## src/rtl/seq_frame_arb.sv

```systemverilog
// Round-robin N-requester packet framer with MARKER-delimited frames.
// Option: SEQ_FRAME_MAXW_EN caps payload words per frame at MAXW.
module seq_frame_arb #(
  parameter int w    = 128,
  parameter int N    = 4,
  parameter int MAXW = 16
) (
  input  logic           clock,
  input  logic           reset,
  input  logic [0:N*w-1] req_data,
  input  logic [N-1:0]   req_valid,
  input  logic [N-1:0]   req_last,
  output logic [N-1:0]   req_ready,
  output logic [w-1:0]   odata,
  output logic           ovalid,
  input  logic           oready,
  output logic [N-1:0]   grant,
  output logic           perr
);

  localparam int PW = $clog2(N);
  localparam int QW = w / 4;

  typedef enum logic [1:0] {
    IDLE,
    SOP,
    DATA,
    EOP
  } state_t;

  state_t        state;
  logic [PW-1:0] ptr;
  logic [PW-1:0] gi;
  logic [PW-1:0] sel;
  logic [PW-1:0] ptr_nxt;
  logic          found;
  logic [w-1:0]  word;
  logic          mark;
  logic          hs;
  logic          fin;

  // first valid requester at or after the pointer, wrapping
  always_comb begin
    sel   = '0;
    found = 1'b0;
    for (int k = 0; k < N; k++) begin
      if (!found && req_valid[(int'(ptr) + k) % N]) begin
        found = 1'b1;
        sel   = PW'((int'(ptr) + k) % N);
      end
    end
  end

  // owner index from the one-hot grant
  always_comb begin
    gi = '0;
    for (int i = 0; i < N; i++) begin
      if (grant[i]) gi = PW'(i);
    end
  end

  // owner's word and whether any quarter looks like a marker
  always_comb begin
    word = req_data[int'(gi)*w +: w];
    mark = 1'b0;
    for (int q = 0; q < 4; q++) begin
      if (word[q*QW +: QW] == {QW{1'b1}}) mark = 1'b1;
    end
  end

  assign hs      = (state == DATA) && req_valid[gi] && oready;
  assign ptr_nxt = (gi == PW'(N-1)) ? '0 : gi + 1'b1;

`ifdef SEQ_FRAME_MAXW_EN
  localparam int CW = $clog2(MAXW + 1);
  logic [CW-1:0] cnt;
  assign fin = hs & (req_last[gi] | (~mark & (cnt == CW'(MAXW - 1))));
`else
  logic unused_maxw;
  assign unused_maxw = ^MAXW;
  assign fin = hs & req_last[gi];
`endif

  // outputs decoded from state and the owner's inputs
  always_comb begin
    odata     = '0;
    ovalid    = 1'b0;
    req_ready = '0;
    perr      = 1'b0;
    unique case (state)
      IDLE: ;
      SOP, EOP: begin
        odata  = '1;
        ovalid = 1'b1;
      end
      DATA: begin
        req_ready[gi] = oready;
        odata         = word;
        ovalid        = req_valid[gi] & ~mark;
        perr          = req_valid[gi] & oready & mark;
      end
      default: ;
    endcase
  end

  // frame FSM: arbitrate, open, forward, close
  always_ff @(posedge clock or negedge reset) begin
    if (!reset) begin
      state <= IDLE;
      grant <= '0;
      ptr   <= '0;
`ifdef SEQ_FRAME_MAXW_EN
      cnt   <= '0;
`endif
    end else begin
      unique case (state)
        IDLE: begin
          if (found) begin
            grant <= {{(N-1){1'b0}}, 1'b1} << sel;
            state <= SOP;
`ifdef SEQ_FRAME_MAXW_EN
            cnt   <= '0;
`endif
          end
        end
        SOP: begin
          if (oready) state <= DATA;
        end
        DATA: begin
`ifdef SEQ_FRAME_MAXW_EN
          if (hs && !mark) cnt <= fin ? '0 : cnt + 1'b1;
`endif
          if (fin) state <= EOP;
        end
        EOP: begin
          if (oready) begin
            state <= IDLE;
            grant <= '0;
            ptr   <= ptr_nxt;
          end
        end
        default: state <= IDLE;
      endcase
    end
  end

endmodule

```

## config.mk

```make
export PLATFORM = asap7
export DESIGN_NAME = seq_frame_arb
export DESIGN_NICKNAME = d
export VERILOG_FILES = /design/src/rtl/seq_frame_arb.sv
export SDC_FILE = /design/constraint.sdc
export NUM_CORES = 1
export LEC_CHECK = 0
export ABC_AREA = 1
export BUFFER_PORTS_ARGS = -buffer_cell BUFx2_ASAP7_75t_R
export CAP_MARGIN = 15
export CELL_PAD_IN_SITES_DETAIL_PLACEMENT = 1
export CELL_PAD_IN_SITES_GLOBAL_PLACEMENT = 2
export CORE_ASPECT_RATIO = 1.25
export CORE_MARGIN = 1
export CORE_UTILIZATION = 23
export CORNER = WC
export CTS_CLUSTER_DIAMETER = 25
export DETAILED_ROUTE_END_ITERATION = 8
export GPL_ROUTABILITY_DRIVEN = 0
export HOLD_SLACK_MARGIN = 3.0
export PLACE_DENSITY = 0.81
export SLEW_MARGIN = 5
export SYNTH_ARGS = -nofsm -noshare
export SYNTH_HDL_FRONTEND = slang
export SYNTH_SLANG_ARGS = --single-unit
```

## constraint.sdc

```tcl
# times in ps, capacitances in fF
create_clock -name clock -period 850 [get_ports clock]
set_clock_uncertainty 20 [all_clocks]
set_input_delay 170 -clock clock [delete_from_list [all_inputs] [get_ports clock]]
set_output_delay 170 -clock clock [all_outputs]
set_load 1 [all_outputs]
```

* After elaboration in Yosys (flattened, before gate mapping)
Cells that the tools add are included.
** Cells by class
- Add/sub/neg operators :: 4
- Magnitude comparators :: 6
- Eq/ne operators :: 12
- Shifts and indexed selects :: 2
- Multiplexer cells :: 45
- Bitwise operators :: 10
- Reductions and logical operators :: 18
** Operators with widths (number)
- variable part select 512 x 32 -> 513 bit :: 1
- one-hot mux 128 bit (2 select lines) :: 1
- equality test 32 bit (second input constant) :: 4
- inverter 9 -> 32 bit :: 1
- 2-to-1 mux 2 bit :: 11
- 2-to-1 mux 1 bit :: 20
- binary-select mux 1 bit (select 2 bit) :: 6
- less-than comparator 3 x 4 -> 1 bit (second input constant) :: 3
- 2-to-1 mux 4 bit :: 3
- != test 2 bit (second input constant) :: 4
- one-hot mux 2 bit (4 select lines) :: 1
- one-hot mux 4 bit (2 select lines) :: 1
- OR reduction 2 bit :: 4
- equality test 2 bit (second input constant) :: 3
- logical AND 1 bit :: 6
- less-than comparator 2 x 3 -> 1 bit (second input constant) :: 2
- adder 2 x 1 -> 2 bit (second input constant) :: 2
- adder 2 bit (second input constant) :: 2
- AND 1 bit :: 4
- AND 4 bit :: 1
- AND reduction 4 bit :: 1
- << shifter 1 x 2 -> 4 bit (first input constant) :: 1
- AND 1 bit (first input constant) :: 3
- zero test 1 bit :: 3
- 9 further kinds :: 9
** Storage, ports and cells
- Register bits :: 8
- Bits of input ports :: 523
- Output and inout port bits :: 138
- Word-level logic and storage cells :: 100

* Depth between registers and ports, before layout
Gate-level depths: netlist of run 1.
- Depth in word-level cells :: 17
- Mapped depth :: 15

* Worst setup path before layout of run 1
Ideal clock, no wire load.
- Path type :: register to output
- Start point :: reg grant[1]
- End point :: out perr
- Arrival :: 480.8 ps
- Data required time :: 660.0 ps
- Setup slack :: 179.2 ps
- Stages on the path, launching flop included :: 15
- Buffers on the path :: 3
- Cells stage by stage :: DFFASRHQNx1 > INVx1 > AOI21x1 > BUFx6f > BUFx12f > BUFx6f > OAI21x1 > OAI21x1 > NAND2x1 > NOR2x1 > NAND2x1 > NOR2x1 > AOI22x1 > NAND2x1 > AND2x2
** On the way
- Longest elaborated chain between the ends :: 12
** RTL lines
- start: declaration :: RTL line 17 : output logic [N-1:0] grant,
- start signal: assignment :: RTL line 119 : grant <= {{(N-1){1'b0}}, 1'b1} << sel;
- 2-to-1 mux 1 bit * :: RTL line 58 : if (grant[i]) gi = PW'(i);
- 2-to-1 mux 2 bit * (2 in a row) :: RTL line 58
- inverter 9 -> 32 bit (implied by the code) :: RTL line 64 : word = req_data[int'(gi)*w +: w];
- variable part select 512 x 32 -> 513 bit :: RTL line 64
- equality test 32 bit :: RTL line 67 : if (word[q*QW +: QW] == {QW{1'b1}}) mark = 1'b1;
- 2-to-1 mux 1 bit (4 in a row) :: RTL line 67
- AND 1 bit * :: RTL line 100 : perr = req_valid[gi] & oready & mark;
- 2-to-1 mux 1 bit * :: RTL line 90 : unique case (state)
- end: declaration :: RTL line 18 : output logic perr
Mark *: on every way between the ends. The rest lies on a longest branch, timed or not. The select of a mux whose other input is x is not followed.

* Worst setup path after layout of run 1
Same ends and word-level chain as after synthesis.

==> results of run 1 <==
## worst min path at each step
stage                              start              endpoint  slack, ps
floorplan           grant[1]$_DFFE_PN0P_  grant[1]$_DFFE_PN0P_         65
global placement    grant[1]$_DFFE_PN0P_  grant[1]$_DFFE_PN0P_         84
detailed placement  grant[1]$_DFFE_PN0P_  grant[1]$_DFFE_PN0P_         84
CTS                 grant[1]$_DFFE_PN0P_  grant[1]$_DFFE_PN0P_         84
global route        grant[1]$_DFFE_PN0P_  grant[1]$_DFFE_PN0P_         86
finish              grant[1]$_DFFE_PN0P_  grant[1]$_DFFE_PN0P_         84
## stage by stage
step	setup TNS [ps]	hold slack [ps]	std cells
CTS	0	83.98	2036
global route	-24.43	86.20	2041
floorplan	0	64.86	1239
finish	0	83.67	2041
global placement	0	83.75	2028
detailed placement	0	83.61	2028
## power groups by stage
| stage | Sequential, mW | Clock [mW] | Combinational, mW |
|---|---|---|---|
| after floorplan | 0.0154 | 0 | 0.620 |
| after global placement | 0.0191 | 0 | 0.837 |
| after detailed placement | 0.0192 | 0 | 0.841 |
| after CTS | 0.0189 | 0.0128 | 0.856 |
| after global routing | 0.0189 | 0.0133 | 0.907 |
| final | 0.0185 | 0.0129 | 0.863 |
## worst max-delay path, cell delays in order (launching register included)
cell and delay, ps:
DFFASRHQNx1 109, INVx4 20, BUFx8 65, BUFx12f 57
OAI21x1 36, OAI21x1 29, NAND2x1 34, NOR2x1 24
NAND2x1 27, NOR2x1 33, AOI22x1 35, NAND2x2 23
AND2x2 35, BUFx2 30
## placed cells by master, fill, tap and decap left out
| cell | count |
|---|---|
| NOR2x1 | 179 |
| OA211x2 | 2 |
| BUFx6f | 17 |
| XNOR2x2 | 1 |
| AND2x2 | 7 |
| INVx6 | 1 |
| INVx1 | 141 |
| BUFx2 | 670 |
| AND3x1 | 4 |
| BUFx8 | 5 |
| AOI22x1 | 2 |
| TIEHIx1 | 8 |
| OAI21x1 | 519 |
| NAND2x2 | 2 |
| BUFx3 | 19 |
| OA21x2 | 5 |
| XOR2x2 | 1 |
| NAND3x1 | 1 |
| BUFx10 | 2 |
| NAND2x1 | 92 |
| INVx5 | 1 |
| AOI21x1 | 5 |
| OR4x1 | 1 |
| OR3x1 | 2 |
| AO21x1 | 136 |
| BUFx12f | 11 |
| INVx4 | 4 |
| OA22x2 | 1 |
| OAI22x1 | 2 |
| BUFx4f | 4 |
| DFFASRHQNx1 | 8 |
## repair_timing
| item | in CTS | in global routing |
|---|---|---|
| endpoints found under the hold margin | 0 | 0 |
| setup endpoints to repair | 2 | 2 |
| setup buffers | 3 | 1 |
| gates resized for setup | 48 | 20 |
| gates cloned | 2 | 4 |
| pin swaps | 1 | 2 |
## registers in the layout, indices dropped and copies added (netlist names)
name   count
grant      4
ptr        2
state      2
## layer usage
| metal | vias up | global-route usage | wire length, um |
|---|---|---|---|
| M7 | - | 0 | 0 |
| M6 | 0 | 0 | 0 |
| M5 | 2 | 0.05190 | 544 |
| M4 | 353 | 0.06731 | 917 |
| M3 | 1110 | 0.2265 | 2792 |
| M2 | 7291 | 0.2225 | 1961 |
| M1 | 5356 | - | - |
## cell families (layout without fill, tap and decap cells)
logic type | after synthesis | in the layout
compound gates | 672 | 672
flops | 8 | 8
simple gates | 288 | 288
buf+inv | 261 | 875
xor+xnor | 2 | 2
other cells | 1 | 8
## final cells by class
type	instances	area, sq um	share of cell area
Tap cell	188	5.482	0.03161
Tie cell	8	0.3499	0.002018
Sequential cell	8	3.033	0.01749
Timing Repair inverter	1	0.08748	0.0005044
Timing Repair Buffer	725	57.10	0.3292
Clock buffer	3	0.5249	0.003026
Multi-Input combinational cell	962	100.2	0.5778
Inverter	146	6.648	0.03834
==> impl_results.md, run 1 <==
* Compound-cell area share of the yosys netlist at 0.6169
* Starting Density at 0.2325
* Detail Route Antenna Nets at 0
* IO Count at 661
* Worst setup endpoint: perr
* Inserted Clock Buffers at 3
* FF+latch count, synth at 8
* Synth async-reset ratio at 1.000
* Skew-Pair Late Insertion Delay at 59 ps
* First-pass GRT wire length at 8812 um
* Max-slew violation count at 0
* Hold depth at 1
* Worst rel slew slack at 0.1900
* Sink Count at 8
* Diodes inserted at 0
* DRC violations left at 0
* Data required time of the worst path at 660 ps
* Period utilization at 0.9935
* Total Wirelength at 6216 um
* Core box area at 519.4 sq um
* Syn_area_per_cell at 0.09801 sq um
* Max-Cap Viols at 0
* Sequential area share after synthesis at 0.02511
* Vias in the first global route at 14090
* Combinational share of power at 0.965
* P_sw at 0.5150 mW
* FF-to-FF path depth at 8
* Die area at 621.2 sq um
* Post-synth top flop: DFFASRHQNx1
* Tightest Hold Check Type: reg -> reg
* Port Buffers at 660
* Post-synthesis simple-gate area fraction at 0.2094
* Synth Cell Area at 120.8 sq um
* PwrDens at 5157 nW/um^2
* Worst reg2reg startpoint: state[0]$_DFFE_PN0P_
* Post-synthesis cell count at 1232
* DP Wirelength at 5288 um
* CTS Root Cell: BUFx8
* P&R area growth vs syn at 43.62%
* Tot Pwr at 0.8944 mW
* Yosys top cell by area: OAI21x1
* Layout cell share with drive strength beyond 1 at 0.4064
* Rows at 94
* Top-count cell post-synth: OAI21x1
* Post-synth cell types at 27
* Internal reg-to-reg setup slack at 268 ps
* CTS tree: done
* Worst Max-Slew Pin Slew at 259.2 ps
* Number of fill cells at 3538
* Largest net degree at the start of global routing at 67
* FF-to-FF End: grant[3]$_DFFE_PN0P_
* Vias at 14112
* CP Launch Point: grant[1]$_DFFE_PN0P_
* F_max at 1184 MHz
* Post-CTS Hold Buffers at 0
* Adder-cell area share of the yosys netlist at 0
* Synth top area cells: OAI21x1 50%, NOR2x1 13%, AO21x1 9.9%
* Startpoint Class: register
* CP endpoint kind: output pin
* P_int at 0.3774 mW
* Setup CP Type: reg -> out
* YS warnings at 1
* Placed cell areas at 169.5 sq um
* Clock share of power at 0.014
* Status: complete, no violations
* Critical-path maximum fanout at 33
* CTS H-tree depth at 1
* DIE WIDTH at 22.49 um
* Via density at 6.914
* Pre-CTS WS at 16.22 ps
* Clk buf depth at 2
* Chip Height at 27.62 um
* XOR/XNOR share of the synthesized area at 0.002656
* Share of the synthesized area in the top cell type at 0.5013
* CTS clk-pin slew, worst paths at 16 ps
* GRT Total Usage at 0.1157
* Commonest cells in the netlist: 519 x OAI21x1, 179 x NOR2x1, 144 x INVx1, 136 x AO21x1, 94 x NAND2x1
* Crit path DAT at 654 ps
* RSZ-0062 raised after global routing: true
* Worst VDD drop at 0.001306 V
* Layout Nets at 2378
* DR pass1 iterations at 3
* Final setup margin at 5.557 ps
* Switching Fraction at 0.5758
* Final Setup Violations at 0
* Final hold violation count at 0
* Final core occ at 0.3339
* Gr ovfl total at 0
* Post-layout min period at 844.4 ps
* Final Cell Area at 173.4 sq um
* P_leak at 2043 nW
* Reg power frac at 0.021
* Largest family of logic cells by synthesized area: compound AO/OA/AOI/OAI gates
* Number of DRC markers in iteration 0 at 137
* Drt wl/cell at 3.046 um
Power figures use the tool's default switching activity.
==> inputs of run 2 (changes only) <==
- CORE_ASPECT_RATIO: 1.25 -> 1.75
==> impl_results.md, run 2 (same netlist as run 1, synthesis figures left out) <==
* M4 WL post-DR at 967 um (+5.5%)
* F_max at 1201 MHz (+1.4%)
* Hold depth at 1 (unchanged)
* Critical-path maximum fanout at 17 (-48%)
* FF-to-FF path depth at 8 (unchanged)
* Max-Cap Viols at 0 (unchanged)
* WL M2 at 2044 um (+4.2%)
* Layout cell share with drive strength beyond 1 at 0.4137 (+0.007370)
* Port Buffers at 660 (unchanged)
* Data required time of the worst path at 660 ps (about the same)
* Finished Layout Cells at 2100 (+2.9%)
* FF-to-FF End: grant[3]$_DFFE_PN0P_
* WHS Endpoint: grant[1]$_DFFE_PN0P_
* Layout Nets at 2403 (+1.1%)
* Die area at 624.2 sq um (+0.48%)
* DIE WIDTH at 19.32 um (-14%)
* Period utilization at 0.9793 (-0.01412)
* Startpoint Class: register
* Final Setup Violations at 0 (unchanged)
* Top Registers: grant (4), ptr (2), state (2)
* GRT Total Usage at 0.1205 (+0.004848)
* Post-CTS Hold Buffers at 0 (unchanged)
* IO Count at 661 (unchanged)
* Internal reg-to-reg setup slack at 293 ps (+24 ps)
* Gr ovfl total at 0 (unchanged)
* Max-slew violation count at 0 (unchanged)
* Worst Max-Slew Pin Slew at 200.5 ps (-58.74 ps)
* Crit-path most repeated cell: NAND2x1
* Pre-CTS WS at 12.08 ps (-4.139 ps)
* CTS H-tree depth at 1 (unchanged)
* Slowest stage delay, CP at 97 ps (-13 ps)
* Final setup margin at 17.56 ps (+12.00 ps)
* Max FFs per register at 4 (unchanged)
* Via density at 6.793 (-1.7%)
* Setup CP Type: reg -> out
* Worst path cell trace: BUFx6f > INVx5 > AOI21x1 > BUFx3 > BUFx4f > BUFx6f > OAI21x1 > OAI21x1 > NAND2x1 > NOR2x1 > NAND2x1 > NOR2x1 > AOI22x1 > NAND2x1 > AND2x2 > BUFx3
* Largest net degree at the start of global routing at 55 (-18%)
* P&R area growth vs syn at 47.56%
* CTS clk-pin slew, worst paths at 15 ps (about the same)
* Largest reg by FF count: grant
* Post-layout min period at 832.4 ps (-12.00 ps)
* Detail Route Antenna Nets at 0 (unchanged)
* Most common cell after layout, fill and taps aside: BUFx2
* Final hold violation count at 0 (unchanged)
* DR WL M3 at 3104 um (+11%)
* DP Wirelength at 5606 um (+6.0%)
* Critical-path top delay cell: DFFASRHQNx1
* Total Wirelength at 6536 um (+5.1%)
* Number of DRC markers in iteration 0 at 115 (-16%)
* Worst VDD drop at 0.001797 V (+38%)
* Chip Height at 32.31 um (+17%)
* CTS tree: done
* Placed cells at 2065 (+1.8%)
* CTS Root Cell: BUFx8
* Rows at 111 (+18%)
* Vias at 14266 (+1.1%)
* First-pass GRT wire length at 9049 um (+2.7%)
* Starting Density at 0.2332 (+0.0006935)
* Sink Count at 8 (unchanged)
* Inserted Clock Buffers at 3 (unchanged)
* PwrDens at 5210 nW/um^2 (+1.0%)
* Skew-Pair Late Insertion Delay at 59 ps (about the same)
* DRC violations left at 0 (unchanged)
* Drt wl/cell at 3.112 um (+2.2%)
* Worst reg2reg startpoint: state[0]$_DFFE_PN0P_
* Status: complete, no violations
* Tightest Hold Check Type: reg -> reg
* P_leak at 2122 nW (+3.9%)
* DR pass1 iterations at 4 (+1)
* Vias in the first global route at 13892 (-1.4%)
* Tot Pwr at 0.9283 mW (+3.8%)
* Highest-count cells in the layout ignoring fill and taps: 678 x BUFx2, 519 x OAI21x1, 179 x NOR2x1
* Worst rel slew slack at 0.3736 (+0.1836)
* RSZ-0062 raised after global routing: true
* Core box area at 517.9 sq um (-0.30%)
* Clk buf depth at 2 (unchanged)
* Crit path DAT at 642 ps (-12 ps)
* CP endpoint kind: output pin
* Diodes inserted at 0 (unchanged)
* HP Start: grant[1]$_DFFE_PN0P_
-- run 2: cell types whose count changed in the layout (fill, tap and decap cells not counted), sizes merged --
cell,delta
BUF,+25
-- run 2: worst max path at each step --
stage | depth (start not counted) | to | start | slack, ps
6_report | 16 | perr | grant[3]$_DFFE_PN0P_ | 18
5_1_grt | 16 | perr | grant[3]$_DFFE_PN0P_ | -8
4_1_cts | 13 | perr | grant[2]$_DFFE_PN0P_ | 0.6
3_5_place_dp | 13 | perr | grant[3]$_DFFE_PN0P_ | 12
3_3_place_gp | 13 | perr | grant[3]$_DFFE_PN0P_ | 14
2_1_floorplan | 14 | perr | grant[1]$_DFFE_PN0P_ | 179
-- run 2: worst max-delay path: cells and delay by family (launching register included) --
family | cells | cell delay, ps
flip-flops | 1 | 97
buffers and inverters | 6 | 204
AND/OR/NAND/NOR | 6 | 170
AO/OA/AOI/OAI | 4 | 106
-- run 2: report_power, final --
group	switching [mW]	leakage, nW	internal [mW]	total [mW]
Clock	0.00307	9.90	0.00932	0.0124
Combinational	0.520	2090	0.375	0.897
Sequential	0.00532	17.8	0.0131	0.0185
-- run 2: through the flow --
stage	hold slack (ps)	setup TNS, ps	instance area (sq um)	utilization
3_5_place_dp	85.49	0	170.8	0.3298
4_1_cts	86.12	0	175.3	0.3384
2_1_floorplan	64.86	0	121.1	-
5_1_grt	88.95	-8.312	178.2	0.3441
3_3_place_gp	83.56	0	170.8	0.3298
6_report	85.58	0	178.2	0.3441
-- run 2: metal layers --
layer  up-vias  share of wire  global-route usage
M1        5406              -                   -
M4         311           0.15             0.07001
M6           4              0                   0
M5           4          0.063             0.03905
M2        7419           0.31              0.2244
M7           -        0.00061                   0
M3        1122           0.47              0.2537
-- run 2: cell type report --
class                           count  area, sq um
Fill cell                        3548        339.7
Multi-Input combinational cell    962        100.2
Timing Repair Buffer              750        60.92
Inverter                          146        6.648
Tap cell                          222        6.474
Sequential cell                     8        3.033
Clock buffer                        3       0.5249
Tie cell                            8       0.3499
Timing Repair inverter              1      0.08748
-- run 2: what timing repair did --
action                     4_1_cts  5_1_grt
setup buffers                   14        9
hold endpoints to repair         0        0
setup endpoints to repair        2        2
resized for setup               64       34
pin swaps                       16       13
gates cloned                     3        6
==> inputs of run 3 (changes only) <==
--- a/config.mk
+++ b/config.mk
@@ -18,4 +18,5 @@
 export DETAILED_ROUTE_END_ITERATION = 8
 export GPL_ROUTABILITY_DRIVEN = 0
+export GPL_TIMING_DRIVEN = 0
 export HOLD_SLACK_MARGIN = 3.0
 export PLACE_DENSITY = 0.81
==> constraint.sdc (replaced) <==
# times in ps, capacitances in fF
create_clock -name clock -period 900 [get_ports clock]
set_clock_uncertainty 20 [all_clocks]
set_input_delay 180 -clock clock [delete_from_list [all_inputs] [get_ports clock]]
set_output_delay 180 -clock clock [all_outputs]
set_load 0.5 [all_outputs]
==> impl_results.md, run 3 (same netlist as run 1, synthesis figures left out) <==
* Most common cell after layout, fill and taps aside: BUFx2
* DR pass1 iterations at 3 (-1)
* Setup CP Type: reg -> out
* Chip Height at 32.31 um (unchanged)
* P_int at 0.3636 mW (-8.5%)
* First-pass GRT wire length at 9842 um (+8.8%)
* Die area at 624.2 sq um (unchanged)
* Crit-path most repeated cell: NAND2x1
* Detail Route Antenna Nets at 0 (unchanged)
* Final Setup Violations at 0 (unchanged)
* CP top delay family: buffers and inverters
* Combinational share of power at 0.969 (+0.002)
* Worst Max-Slew Pin Slew at 124.4 ps (-76.02 ps)
* Worst path cell trace: INVx3 > AOI21x1 > BUFx6f > BUFx12f > BUFx6f > OAI21x1 > OAI21x1 > NAND2x1 > NOR2x1 > NAND2x1 > NOR2x1 > AOI22x1 > NAND2x1 > AND2x2 > BUFx2
* Critical-path maximum fanout at 10 (-7)
* Port Buffers at 660 (unchanged)
* Max FFs per register at 4 (unchanged)
* Switching Fraction at 0.5757 (+0.006134)
* Layout cell share with drive strength beyond 1 at 0.4202 (+0.006430)
* Layout Nets at 2429 (+1.1%)
* P_sw at 0.4962 mW (-6.2%)
* Largest net degree at the start of global routing at 11 (-80%)
* Buf/Inv on CP at 5 (-1)
* CTS Root Cell: BUFx8
* PwrDens at 4870 nW/um^2 (-6.5%)
* Slowest stage delay, CP at 108 ps (+11 ps)
* Vias in the first global route at 14432 (+3.9%)
* Sink Count at 8 (unchanged)
* Via density at 6.862 (+1.0%)
* Total negative slack at 0 ps (unchanged)
* Drt wl/cell at 3.393 um (+9.0%)
* Max-Cap Viols at 0 (unchanged)
* DRC violations left at 0 (unchanged)
* Final core occ at 0.3417 (-0.002337)
* Status: complete, no violations
* Top Registers: grant (4), ptr (2), state (2)
* Placed cells at 2121 (+2.7%)
* Critical-path top delay cell: DFFASRHQNx1
* P_leak at 2057 nW (-3.0%)
* Max-slew violation count at 0 (unchanged)
* Tightest Hold Check Type: reg -> reg
* Clock share of power at 0.014 (about the same)
* Gr ovfl total at 0 (unchanged)
* F_max at 1151 MHz
* Rows at 111 (unchanged)
* CTS tree: done
* Number of DRC markers in iteration 0 at 93 (-19%)
* Worst rel slew slack at 0.6111 (+0.2376)
* CTS H-tree depth at 1 (unchanged)
* Internal reg-to-reg setup slack at 353 ps (+61 ps)
* Inserted Clock Buffers at 3 (unchanged)
* CTS clk-pin slew, worst paths at 15 ps (about the same)
* Highest-count cells in the layout ignoring fill and taps: 726 x BUFx2, 519 x OAI21x1, 179 x NOR2x1
* Number of fill cells at 3640 (+2.6%)
* Largest reg by FF count: grant
* CP endpoint kind: output pin
* Diodes inserted at 0 (unchanged)
* GRT Total Usage at 0.1348 (+0.01425)
* Data required time of the worst path at 700 ps (+40 ps)
* Worst VDD drop at 0.001017 V (-43%)
* Vias at 14588 (+2.3%)
* Clk buf depth at 2 (unchanged)
* Total Wirelength at 7214 um (+10%)
* Final hold violation count at 0 (unchanged)
* Crit path DAT at 669 ps (+26 ps)
* DIE WIDTH at 19.32 um (unchanged)
* Post-layout min period at 868.7 ps
* Startpoint Class: register
* RSZ-0062 raised after global routing: false
* DP Wirelength at 6416 um (+14%)
* Period utilization at 0.9652
* Skew-Pair Late Insertion Delay at 59 ps (about the same)
* Reg power frac at 0.017 (-0.003)
* Starting Density at 0.2332 (unchanged)
* IO Count at 661 (unchanged)
* Finished Layout Cells at 2126 (+1.2%)
* Core box area at 517.9 sq um (unchanged)
* P&R area growth vs syn at 46.56%
run 3: worst min-delay path, delay by kind of cell (launching register included):
kind	cells	cell delay, ps
and+or+nand+nor	1	20
buffers and inverters	1	17
AOI/OAI and AO/OA	1	13
DFF	1	76
run 3: per-stage QoR:
| step | hold slack [ps] | worst slack (ps) | area (sq um) | power (mW) |
|---|---|---|---|---|
| 2_1_floorplan | 64.86 | 220.9 | 121.1 | 0.5810 |
| 3_3_place_gp | 70.12 | 18.06 | 175.6 | 0.8502 |
| 3_5_place_dp | 71.01 | 17.05 | 175.6 | 0.8536 |
| 4_1_cts | 75.86 | 0.6019 | 176.3 | 0.8692 |
| 5_1_grt | 92.23 | 0.7013 | 177.0 | 0.9093 |
| 6_report | 85.85 | 31.35 | 177.0 | 0.8618 |
run 3: worst paths after layout:
kind,start,end,cells past startpoint
worst min register to register,grant[0]$_DFFE_PN0P_,grant[0]$_DFFE_PN0P_,3
min in group asynchronous,reset,grant[0]$_DFFE_PN0P_,1
worst max register to register,grant[1]$_DFFE_PN0P_,state[0]$_DFFE_PN0P_,11
max in group asynchronous,reset,ptr[0]$_DFFE_PN0P_,1
worst max-delay path,grant[1]$_DFFE_PN0P_,perr,15
worst min-delay path,grant[0]$_DFFE_PN0P_,grant[0]$_DFFE_PN0P_,3
run 3: timing repair:
| action | CTS | global route |
|---|---|---|
| setup endpoints to repair | 2 | 2 |
| hold endpoints to repair | 0 | 0 |
| setup buffers | 0 | 2 |
| gates resized for setup | 9 | 18 |
| hold buffers | 0 | 0 |
run 3: area by class of cell:
cell class | count | area, sq um | area share
buffer | 115 | 11.75 | 0.06640
clock buffer | 3 | 0.5249 | 0.002966
inverter | 146 | 6.488 | 0.03666
multi-input combinational | 962 | 100.1 | 0.5656
sequential | 8 | 3.033 | 0.01714
tap | 222 | 6.474 | 0.03658
tie | 8 | 0.3499 | 0.001977
timing repair buffer | 662 | 48.26 | 0.2727
run 3: power by group through the flow:
stage                     Clock [mW]  Sequential [mW]  Combinational [mW]
after floorplan                    0           0.0146               0.566
after detailed placement           0           0.0148               0.839
after global routing          0.0123           0.0150               0.882
final                         0.0119           0.0148               0.835
after global placement             0           0.0148               0.835
after CTS                     0.0120           0.0148               0.842
run 3: routing by layer:
metal | wire length, um | vias up | GRT usage
M1 | - | 5458 | -
M2 | 2407 | 7648 | 0.2665
M3 | 3272 | 1162 | 0.2714
M4 | 1044 | 320 | 0.07395
M5 | 489 | 0 | 0.04719
M6 | 0 | 0 | 0
M7 | 0 | - | 0
